[src/rtl/node_mac_seq.sv]
// Time-multiplexed neuron: bias + N_IN weight*activation MACs, round/shift, activation (ReLU when NODE_RELU_EN, else linear clamp).
// Latency: out_valid rises N_IN+1 edges after the accepting edge; one vector in flight, issue interval N_IN+3.
// Backpressure: result and out_valid held while out_ready=0; in_ready low outside IDLE; writes outside IDLE are dropped with w_err.
module node_mac_seq #(
  parameter int N_IN       = 10,
  parameter int DW         = 8,
  parameter int WW         = 8,
  parameter int BW         = 16,
  parameter int FRAC_SHIFT = 6,
  parameter int AW         = $clog2(N_IN + 1)
) (
  input  logic                 clk,
  input  logic                 reset,
  input  logic                 in_valid,
  output logic                 in_ready,
  input  logic [N_IN*DW-1:0]   in_data,
  input  logic                 w_wr_en,
  input  logic [AW-1:0]        w_wr_addr,
  input  logic [BW-1:0]        w_wr_data,
  output logic                 w_err,
  output logic                 out_valid,
  input  logic                 out_ready,
  output logic [DW-1:0]        out_data
);

  localparam int ACC_W = DW + WW + $clog2(N_IN) + 2;
  localparam int IW    = (N_IN > 1) ? $clog2(N_IN) : 1;
  localparam int PW    = DW + WW;

  localparam logic signed [ACC_W-1:0] RND     = ACC_W'(1) << (FRAC_SHIFT - 1);
  localparam logic signed [ACC_W-1:0] SAT_MAX = (ACC_W'(1) << (DW - 1)) - ACC_W'(1);
  localparam logic signed [ACC_W-1:0] SAT_MIN = ~SAT_MAX;

  typedef enum logic [1:0] {S_IDLE, S_MAC, S_ACT, S_OUT} state_t;

  state_t state, state_nxt;

  logic                    accept;
  logic                    mac_last;
  logic                    wr_ok;
  logic                    wr_drop;
  logic [IW-1:0]           idx;
  logic signed [DW-1:0]    act_q [N_IN];
  logic signed [WW-1:0]    wgt_q [N_IN];
  logic signed [BW-1:0]    bias_q;
  logic signed [ACC_W-1:0] acc;
  logic signed [PW-1:0]    prod;
  logic signed [ACC_W-1:0] prod_ext;
  logic signed [ACC_W-1:0] bias_ext;
  logic signed [ACC_W-1:0] rnd;
  logic [DW-1:0]           act_res;

  always_ff @(posedge clk or negedge reset) begin
    if (!reset) state <= S_IDLE;
    else        state <= state_nxt;
  end

  always_comb begin
    state_nxt = state;
    accept    = 1'b0;
    case (state)
      S_IDLE: begin
        accept = in_valid && in_ready;
        if (accept) state_nxt = S_MAC;
      end
      S_MAC:   if (mac_last) state_nxt = S_ACT;
      S_ACT:   state_nxt = S_OUT;
      S_OUT:   if (out_ready) state_nxt = S_IDLE;
      default: state_nxt = S_IDLE;
    endcase
  end

  assign mac_last = (idx == IW'(N_IN - 1));
  // Input acceptance takes priority over a coincident coefficient write.
  assign wr_ok    = w_wr_en && (state == S_IDLE) && !accept && (w_wr_addr <= AW'(N_IN));
  assign wr_drop  = w_wr_en && !wr_ok;

  // Registered so in_ready is low throughout reset and rises on the first clock in IDLE.
  always_ff @(posedge clk or negedge reset) begin
    if (!reset) in_ready <= 1'b0;
    else        in_ready <= (state_nxt == S_IDLE);
  end

  always_ff @(posedge clk or negedge reset) begin
    if (!reset) begin
      for (int i = 0; i < N_IN; i++) wgt_q[i] <= '0;
      bias_q <= '0;
      w_err  <= 1'b0;
    end else begin
      w_err <= wr_drop;
      if (wr_ok) begin
        if (w_wr_addr == AW'(N_IN)) bias_q <= w_wr_data;
        else                        wgt_q[w_wr_addr] <= w_wr_data[WW-1:0];
      end
    end
  end

  assign prod     = act_q[idx] * wgt_q[idx];
  assign prod_ext = {{(ACC_W-PW){prod[PW-1]}}, prod};
  assign bias_ext = {{(ACC_W-BW){bias_q[BW-1]}}, bias_q};
  assign rnd      = (acc + RND) >>> FRAC_SHIFT;

  always_comb begin
    act_res = rnd[DW-1:0];
`ifdef NODE_RELU_EN
    if (rnd[ACC_W-1])      act_res = '0;
    else if (rnd > SAT_MAX) act_res = SAT_MAX[DW-1:0];
`else
    if (rnd > SAT_MAX)      act_res = SAT_MAX[DW-1:0];
    else if (rnd < SAT_MIN) act_res = SAT_MIN[DW-1:0];
`endif
  end

  always_ff @(posedge clk or negedge reset) begin
    if (!reset) begin
      for (int i = 0; i < N_IN; i++) act_q[i] <= '0;
      acc       <= '0;
      idx       <= '0;
      out_valid <= 1'b0;
      out_data  <= '0;
    end else begin
      case (state)
        S_IDLE: if (accept) begin
          for (int i = 0; i < N_IN; i++) act_q[i] <= in_data[i*DW +: DW];
          acc <= bias_ext;
          idx <= '0;
        end
        S_MAC: begin
          acc <= acc + prod_ext;
          idx <= idx + IW'(1);
        end
        S_ACT: begin
          out_data  <= act_res;
          out_valid <= 1'b1;
        end
        S_OUT:   if (out_ready) out_valid <= 1'b0;
        default: ;
      endcase
    end
  end

endmodule

[config.mk]
export PLATFORM = ihp-sg13g2
export DESIGN_NAME = node_mac_seq
export DESIGN_NICKNAME = d
export VERILOG_FILES = /design/src/rtl/node_mac_seq.sv
export SDC_FILE = /design/constraint.sdc
export NUM_CORES = 1
export LEC_CHECK = 0
export ABC_CLOCK_PERIOD_IN_PS = 5500
export BUFFER_PORTS_ARGS = -buffer_cell sg13g2_buf_1
export CAP_MARGIN = 20
export CORE_UTILIZATION = 45
export DETAILED_ROUTE_END_ITERATION = 6
export GPL_ROUTABILITY_DRIVEN = 0
export GPL_TIMING_DRIVEN = 0
export PLACE_DENSITY = 0.73
export SYNTH_ARGS = -nofsm -noshare
export SYNTH_HDL_FRONTEND = slang
export SYNTH_SLANG_ARGS = --single-unit
[constraint.sdc]
create_clock -name clk -period 5.5 [get_ports clk]
set_input_delay 0.275 -clock clk [delete_from_list [all_inputs] [get_ports clk]]
set_output_delay 0.275 -clock clk [all_outputs]
set_load 0.01 [all_outputs]
==> results.json, run 1 <==
{
  "outcome": "completed",
  "period_needed_ns": 5.12,
  "synth_compound_area_share_pct": 14.2,
  "synth_comb_area_leader": "simple AND/OR/NAND/NOR gates",
  "dr_wl_metal4_um": 4670,
  "final_common_cell": "buf_1",
  "drive_gt1_share_pct": 5.60,
  "crit_top_cell": "buf_4",
  "yosysSeqAreaShare_pct": 36.3,
  "min_path_cells": 3,
  "antenna_left": 0,
  "setup_violations": 0,
  "tritoncts": "done",
  "drv_cap": 0,
  "initial_core_util_pct": 45.8,
  "drv_fanout": 0,
  "critPathMaxFanout": 8,
  "n_fill_cell": 3571,
  "core_area_um2": 63200,
  "synth_mux_area_share_pct": 15.9,
  "die_area_um2": 83400,
  "final_cell_mix": "409 x buf_1, 229 x mux2_1, 215 x dfrbpq_1, 141 x nand2_1, 132 x xnor2_1",
  "antenna_found_initial": 0,
  "drtIter0Drc": 1121,
  "area_growth_pct": 11.4,
  "route.vias.total": 14600,
  "syn-num-nets": 1959,
  "synth.avg_cell_area_um2": 15.6,
  "grt_pass1_vias": 14300,
  "r2r_cells": 35,
  "wl_metal2_um": 34600,
  "dr.max_layer_used": "Metal5",
  "numPortBuffers": 113,
  "start_kind": "flop",
  "worstSetupPathType": "flop to flop",
  "via_per_inst": 6.81,
  "wire_per_inst_um": 30.5,
  "dr_wl_metal3_um": 26100,
  "slew_viol_final": 0,
  "yosysWarningCount": 1,
  "clk_path_buf_depth": 3,
  "first_pass_iters": 5,
  "antenna_cells": 0,
  "final-hold-violation-count": 0,
  "root_buffer": "buf_8",
  "row_count": 66,
  "numCtsBuffers": 32,
  "synth-xor-area-share_pct": 8.56,
  "r2r-start": "idx[0]",
  "worst_slew_pin_slew_ns": 0.409,
  "path_clk_slew_ns": 0.03,
  "yosys.cell_types.count": 37,
  "period_share_pct": 93.1,
  "fin_cells": 2144,
  "io-pin-count": 116,
  "grt_use_total_pct": 9.93,
  "startpoint": "idx[0]",
  "slew_headroom_pct": 83.7,
  "nNetsFinal": 2249,
  "numClockSinks": 215,
  "grt_remaining_overflow": 0,
  "cts-hold-fix-buffers": 0,
  "endpoint_kind": "flop",
  "n_tap_cell": 0,
  "die_x_um": 289,
  "cp_slowest_cell": "nor4_2",
  "synthCells": 1854,
  "h-tree-depth": 2,
  "cp.arrival_ns": 5.30,
  "dp.cells": 2091,
  "slowest_delay_ns": 0.20,
  "synthesis.area_um2": 29000,
  "grt_max_degree": 9,
  "insertion_delay_ns": 0.31,
  "die_y_um": 289,
  "fin_hold_ws_ns": 0.126,
  "min_from": "w_wr_data[9]",
  "hp-class": "input pin to flop",
  "worstPathRequired_ns": 5.69,
  "dpl.hpwl_um": 53600,
  "yosys.area_share.simple_pct": 16.8,
  "synth-seq-cells": 215,
  "grt_pass1_wl_um": 99200,
  "drc": 0,
  "fmax_mhz": 195,
  "finalClockSkew_ns": 0.00911,
  "drt_wl_total_um": 65500,
  "yosys_most_used_dff": "dfrbpq_1"
}
[stage by stage]
stage                     setup WS (ns)  utilization [%]  TNS (ns)  instance area [µm²]
after global routing           -0.00216             51.1  -0.00216                32300
after CTS                        0.0369             50.8         0                32100
after detailed placement         -0.619             48.6     -3.24                30700
after global placement           0.0725             47.1         0                29800
final                             0.382             51.1         0                32300
after floorplan                    1.78                -         0                29000
[Yosys cell counts (28+ instances only)]
library cell,count,area (µm²)
mux2_1,229,4150
nand2_1,142,1030
a221oi_1,38,552
buf_1,169,1230
a21o_1,55,699
inv_1,57,310
nand2b_1,38,345
and2_1,48,435
xor2_1,39,566
a21oi_1,81,735
xnor2_1,132,1920
nor3_1,32,290
nor2_1,120,871
buf_2,28,254
a22oi_1,86,933
nand3_1,41,372
o21ai_1,129,1170
dfrbpq_1,215,10500
[state kept, by name, summed over array words and instances (netlist names), 2 cells and up]
signal	cells
idx	4
state	2
wgt_q	80
bias_q	16
acc	22
out_data	8
act_q	80
[per-layer routing]
layer | vias up | global-route usage [%]
Metal5 | - | 0
Metal4 | 11 | 0.838
Metal1 | 7200 | -
Metal2 | 6793 | 26.1
Metal3 | 605 | 14.1
[worst max-delay path, delay by kind of cell (launching register included)]
kind                   cells  cell delay (ns)
AND/OR/NAND/NOR            6             0.80
buffers and inverters     18             2.31
flip-flops                 1             0.19
XOR/XNOR                   3             0.54
AO/OA/AOI/OAI              6             0.77
multiplexers               2             0.35
[final timing paths]
check / endpoint / slack, ns
min in group asynchronous: act_q[7] / 0.55
worst min register to register: out_data[7] / 0.29
worst max register to register: acc[21] / 0.38
worst min-delay path: bias_q[9] / 0.13
max in group asynchronous: wgt_q[60] / 3.88
worst max-delay path: acc[21] / 0.38
[cell families after synthesis]
family / count (synthesis)
XOR/XNOR: 171
flip-flops: 215
multiplexers: 241
AND/OR/NAND/NOR: 553
AO/OA/AOI/OAI: 391
buffers and inverters: 283
[timing repair]
action | in CTS | in global routing
setup endpoints to repair | 7 | 6
pin swaps | 0 | 15
gates resized for setup | 7 | 12
setup buffers | 0 | 20
[final cells by class]
cell class	instances	area, µm²	share of cell area [%]
Multi-Input combinational cell	1356	16100	49.8
Sequential cell	215	10500	32.6
Buffer	224	2050	6.35
Timing Repair Buffer	257	1920	5.94
Clock buffer	33	1390	4.30
Inverter	58	318	0.983
Clock inverter	1	5.44	0.0169
Power of run 1 is left out: the tool's default activity adds up to more than one toggle a clock period on the data nets, which glitch-free logic cannot reach.
==> run 2, diff against run 1 <==
--- a/config.mk
+++ b/config.mk
@@ -8,11 +8,12 @@
 export ABC_CLOCK_PERIOD_IN_PS = 5500
 export BUFFER_PORTS_ARGS = -buffer_cell sg13g2_buf_1
 export CAP_MARGIN = 20
-export CORE_UTILIZATION = 45
+export CORE_MARGIN = 20
+export CORE_UTILIZATION = 35
 export DETAILED_ROUTE_END_ITERATION = 6
 export GPL_ROUTABILITY_DRIVEN = 0
 export GPL_TIMING_DRIVEN = 0
-export PLACE_DENSITY = 0.73
+export PLACE_DENSITY = 0.61
 export SYNTH_ARGS = -nofsm -noshare
 export SYNTH_HDL_FRONTEND = slang
 export SYNTH_SLANG_ARGS = --single-unit
==> run 2 against run 1 <==
  * Non-clock buffer count grew 10
  * Count of clock-buffer cells in the layout is the same
  * Hold slack gained 0.058 ns
  * Via count shrank 0.91%
  * Fmax shrank 2.0%
  * Design area grew 0.62%
==> results.json, run 2 (synthesis results as in run 1) <==
{
  "cp.arrival_ns": 5.34,
  "core_area_um2": 81500,
  "grt_use_total_pct": 8.25,
  "drv_fanout": 0,
  "crit_cells": 38,
  "final_common_cell": "buf_1",
  "r2r_cells": 38,
  "finalClockSkew_ns": 0.00448,
  "numCtsBuffers": 32,
  "final.setup.tns_ns": 0,
  "dpl.hpwl_um": 56500,
  "r2r_end": "acc[21]",
  "fin_hold_ws_ns": 0.184,
  "cts-hold-fix-buffers": 0,
  "wire_per_inst_um": 32.3,
  "final_area_um2": 32500,
  "min_from": "w_wr_en",
  "fmax_mhz": 192,
  "drive_gt1_share_pct": 5.85,
  "final-hold-violation-count": 0,
  "slew_headroom_pct": 84.7,
  "drtIter0Drc": 827,
  "insertion_delay_ns": 0.25,
  "via_per_inst": 6.72,
  "worstPathRequired_ns": 5.62,
  "numClockSinks": 215,
  "tritoncts": "done",
  "critical_path.top_delay_family": "buffers and inverters",
  "cp_slowest_cell": "or4_1",
  "final_cell_mix": "414 x buf_1, 229 x mux2_1, 215 x dfrbpq_1, 141 x nand2_1, 132 x xnor2_1",
  "h-tree-depth": 2,
  "path_clk_slew_ns": 0.02,
  "outcome": "completed",
  "die_area_um2": 107000,
  "hold_end": "w_err",
  "drc": 0,
  "start_kind": "flop",
  "worst_slew_pin_slew_ns": 0.384,
  "crit_top_cell": "buf_2",
  "worstSetupPathType": "flop to flop",
  "first_pass_iters": 5,
  "endpoint_kind": "flop",
  "root_buffer": "buf_16",
  "drt_wl_total_um": 69500,
  "reg_top3": "act_q (80), wgt_q (80), acc (22)",
  "min_path_cells": 2,
  "grt_pass1_vias": 14500,
  "grt_max_degree": 9,
  "initial_core_util_pct": 35.6,
  "grt_pass1_wl_um": 104000,
  "drv_cap": 0,
  "die_x_um": 328,
  "setup_violations": 0,
  "hp-class": "input pin to flop",
  "area_growth_pct": 12.1,
  "fin_util_pct": 39.9,
  "period_needed_ns": 5.22,
  "antenna_left": 0,
  "row_count": 75,
  "io-pin-count": 116,
  "slowest_delay_ns": 0.24,
  "critPathMaxFanout": 8,
  "r2r-start": "idx[0]",
  "period_share_pct": 94.9,
  "n_tap_cell": 0,
  "antenna_found_initial": 0,
  "clk_path_buf_depth": 3,
  "nNetsFinal": 2259,
  "antenna_cells": 0,
  "grt_remaining_overflow": 0,
  "placed_cell_area_um2": 30700,
  "route.vias.total": 14500,
  "r2r_setup_slack_ns": 0.28,
  "numPortBuffers": 113,
  "die_y_um": 328,
  "slew_viol_final": 0,
  "critPathBufInv": 17
}
## run 2: cell count changes in the layout (fill, tap and decap cells not counted), moves of 5 or more
cell | previous run | this run
buf_2 | 39 | 44
buf_1 | 409 | 414
buf_16 | 30 | 35
buf_8 | 17 | 12
## run 2: how the worst max path moves through the flow
stage	startpoint	endpoint	slack (ns)
after global placement	reset	act_q[2]	-0.08
after CTS	idx[0]	acc[21]	0.03
after global routing	idx[0]	acc[20]	-0.01
after detailed placement	idx[0]	acc[21]	-0.73
final	idx[0]	acc[21]	0.28
after floorplan	idx[0]	acc[20]	1.78
## run 2: repair_timing
action	CTS	global route
gates resized for setup	10	12
pin swaps	3	26
setup endpoints to repair	9	6
cloned	0	0
setup buffers	2	26
## run 2: worst register-to-register path: cells and delay by family (launching register included)
kind,cells,stage delay (ns)
multiplexers,1,0.16
AND/OR/NAND/NOR,10,1.24
buffers and inverters,17,2.20
flip-flops,1,0.19
AO/OA/AOI/OAI,8,0.97
XOR/XNOR,2,0.31
## run 2: area by class of cell
class,count,area (µm²)
Timing Repair Buffer,267,2000
Fill cell,5062,49000
Clock buffer,33,1500
Multi-Input combinational cell,1356,16100
Buffer,224,2050
Inverter,58,318
Clock inverter,1,5.44
Sequential cell,215,10500
## run 2: metrics by stage
step,worst slack (ns),cells
6_report,0.280,2154
5_1_grt,-0.0125,2154
4_1_cts,0.0253,2128
3_5_place_dp,-0.730,2093
3_3_place_gp,-0.0841,1967
2_1_floorplan,1.78,1854
## run 2: routing by layer
layer	vias up	track usage (%)	wire length (µm)
Metal1	7202	-	-
Metal5	-	0	2
Metal3	424	12.8	30300
Metal4	2	0.695	3350
Metal2	6848	20.3	35900
Power of run 2 is left out for the same reason.
==> run 3, diff against run 2 <==
--- a/config.mk
+++ b/config.mk
@@ -5,6 +5,7 @@
 export SDC_FILE = /design/constraint.sdc
 export NUM_CORES = 1
 export LEC_CHECK = 0
+export ABC_AREA = 1
 export ABC_CLOCK_PERIOD_IN_PS = 5500
 export BUFFER_PORTS_ARGS = -buffer_cell sg13g2_buf_1
 export CAP_MARGIN = 20
==> run 3 against run 2 <==
  * Sequential share of layout area rose by 1.6 points
  * Non-clock buffer count fell by 150
  * Clock skew rose by 0.0067 ns
  * Fmax rose by 2.2%
  * Critical path type unchanged
==> results.json, run 3 <==
{
  "reg_top3": "act_q (80), wgt_q (80), acc (22)",
  "via_per_inst": 6.20,
  "cts_resized": 0,
  "die_area_um2": 104000,
  "placed_cell_area_um2": 29500,
  "period_share_pct": 92.9,
  "critical_path.top_delay_family": "buffers and inverters",
  "area_growth_pct": 11.3,
  "fin_ws_ns": 0.390,
  "antenna_cells": 0,
  "cp_slowest_cell": "buf_1",
  "grt_pass1_wl_um": 102000,
  "dpl.hpwl_um": 56800,
  "n_fill_cell": 4955,
  "fmax_mhz": 196,
  "crit_top_cell": "nand3_1",
  "wire_per_inst_um": 30.6,
  "worstSetupPathType": "flop to flop",
  "first_pass_iters": 4,
  "io-pin-count": 116,
  "route.vias.total": 13900,
  "drv_fanout": 0,
  "drv_cap": 0,
  "h-tree-depth": 2,
  "outcome": "completed",
  "grt_max_degree": 9,
  "hp-class": "input pin to flop",
  "final_cell_mix": "322 x nand2_1, 282 x buf_1, 215 x dfrbpq_1, 176 x nand3_1, 164 x inv_1",
  "row_count": 73,
  "drc": 0,
  "yosysTopAreaCell": "dfrbpq_1",
  "critPathMaxFanout": 8,
  "finalClockSkew_ns": 0.0111,
  "worst_slew_pin_slew_ns": 0.381,
  "initial_core_util_pct": 35.8,
  "start_kind": "flop",
  "yosysWarningCount": 1,
  "yosysMostFrequentCell": "nand2_1",
  "yosys_most_used_dff": "dfrbpq_1",
  "die_y_um": 322,
  "final.setup.tns_ns": 0,
  "synthCells": 1984,
  "cp.arrival_ns": 5.24,
  "clk_path_buf_depth": 3,
  "final-hold-violation-count": 0,
  "dpl_worst_slack_ns": 0.485,
  "syn-num-nets": 2089,
  "antenna_found_initial": 0,
  "critPathBufInv": 13,
  "drive_gt1_share_pct": 10.6,
  "grt_remaining_overflow": 0,
  "numCtsBuffers": 32,
  "nNetsFinal": 2349,
  "period_needed_ns": 5.11,
  "fin_hold_ws_ns": 0.181,
  "worstPathRequired_ns": 5.63,
  "final_common_cell": "nand2_1",
  "synth_area_leaders": "dfrbpq_1 38%, nand2_1 8.4%, xnor2_1 5.8%",
  "slew_viol_final": 0,
  "drt_wl_total_um": 68700,
  "setup_violations": 0,
  "numPortBuffers": 114,
  "cts-hold-fix-buffers": 0,
  "n_tap_cell": 0,
  "rsz0062_at_grt": "false",
  "die_x_um": 322,
  "synth_top_cells_by_count": "322 x nand2_1, 215 x dfrbpq_1, 176 x nand3_1",
  "root_buffer": "buf_16",
  "core_area_um2": 77700,
  "drtIter0Drc": 684,
  "yosysSeqAreaShare_pct": 37.8,
  "synth.avg_cell_area_um2": 14.0,
  "path_clk_slew_ns": 0.03,
  "grt_use_total_pct": 8.60,
  "endpoint_kind": "flop",
  "antenna_left": 0,
  "synth_top_area_share_pct": 37.8,
  "cts_setup_buffers": 0,
  "yosys.cell_types.count": 36,
  "tritoncts": "done",
  "grt_pass1_vias": 14100,
  "insertion_delay_ns": 0.26,
  "slew_headroom_pct": 84.8,
  "synthesis.area_um2": 27800,
  "numClockSinks": 215,
  "slowest_delay_ns": 0.31,
  "final_area_um2": 31000,
  "synth-seq-cells": 215
}
==> run 3: cell count changes after synthesis, moves of 70 or more <==
cell     change
nand2_1    +180
mux2_1     -158
nand3_1    +135
buf_1      -113
inv_1      +106
nand2_2     +79
a22oi_1     -70
==> run 3: per-stage QoR <==
stage	instances	utilization [%]
after floorplan	1984	-
after global placement	2098	36.9
after detailed placement	2210	37.9
after CTS	2244	39.9
after global routing	2244	39.9
final	2244	39.9
==> run 3: worst reg2reg max path, delay by kind of cell (launching register included) <==
kind,cells,stage delay (ns)
DFF,1,0.22
and+or+nand+nor,13,1.29
buffers and inverters,13,2.20
xor gates and xnor gates,6,1.02
AOI/OAI and AO/OA,3,0.26
==> run 3: final timing paths <==
check	slack [ns]	to	cells after the start	startpoint
max	0.39	acc[21]	35	idx[0]
min	0.18	w_err	2	w_wr_en
max reg2reg	0.39	acc[21]	35	idx[0]
min reg2reg	0.29	wgt_q[15]	2	wgt_q[15]
max in group asynchronous	4.07	wgt_q[42]	6	reset
min in group asynchronous	0.68	acc[7]	3	reset
==> run 3: logic make-up (layout without fill, tap and decap cells) <==
family,Yosys count,in the layout,share of synthesized area [%]
mux,71,71,4.63
xor+xnor,163,163,8.50
buf+inv,295,555,10.0
simple gates,915,915,27.8
flops,215,215,37.8
compound gates,325,325,11.2
==> run 3: cell type report <==
type                    count  area, µm²  share of cell area, %
multi-input cells        1474      14500                   46.9
clock buffers              33       1500                   4.83
flip-flops and latches    215      10500                   34.0
inverters                 180       1060                   3.41
clock inverters             1       5.44                 0.0176
repair buffers            226       1640                   5.29
plain buffers             115       1740                   5.60
==> run 3: metal layers <==
| metal | wire length [µm] | GRT usage, % | share of wire (%) |
|---|---|---|---|
| Metal2 | 35700 | 20.9 | 52 |
| Metal3 | 30800 | 14.1 | 45 |
| Metal4 | 2240 | 0.0412 | 3.3 |
| Metal5 | 42 | 0 | 0.061 |
Power of run 3 is left out for the same reason.
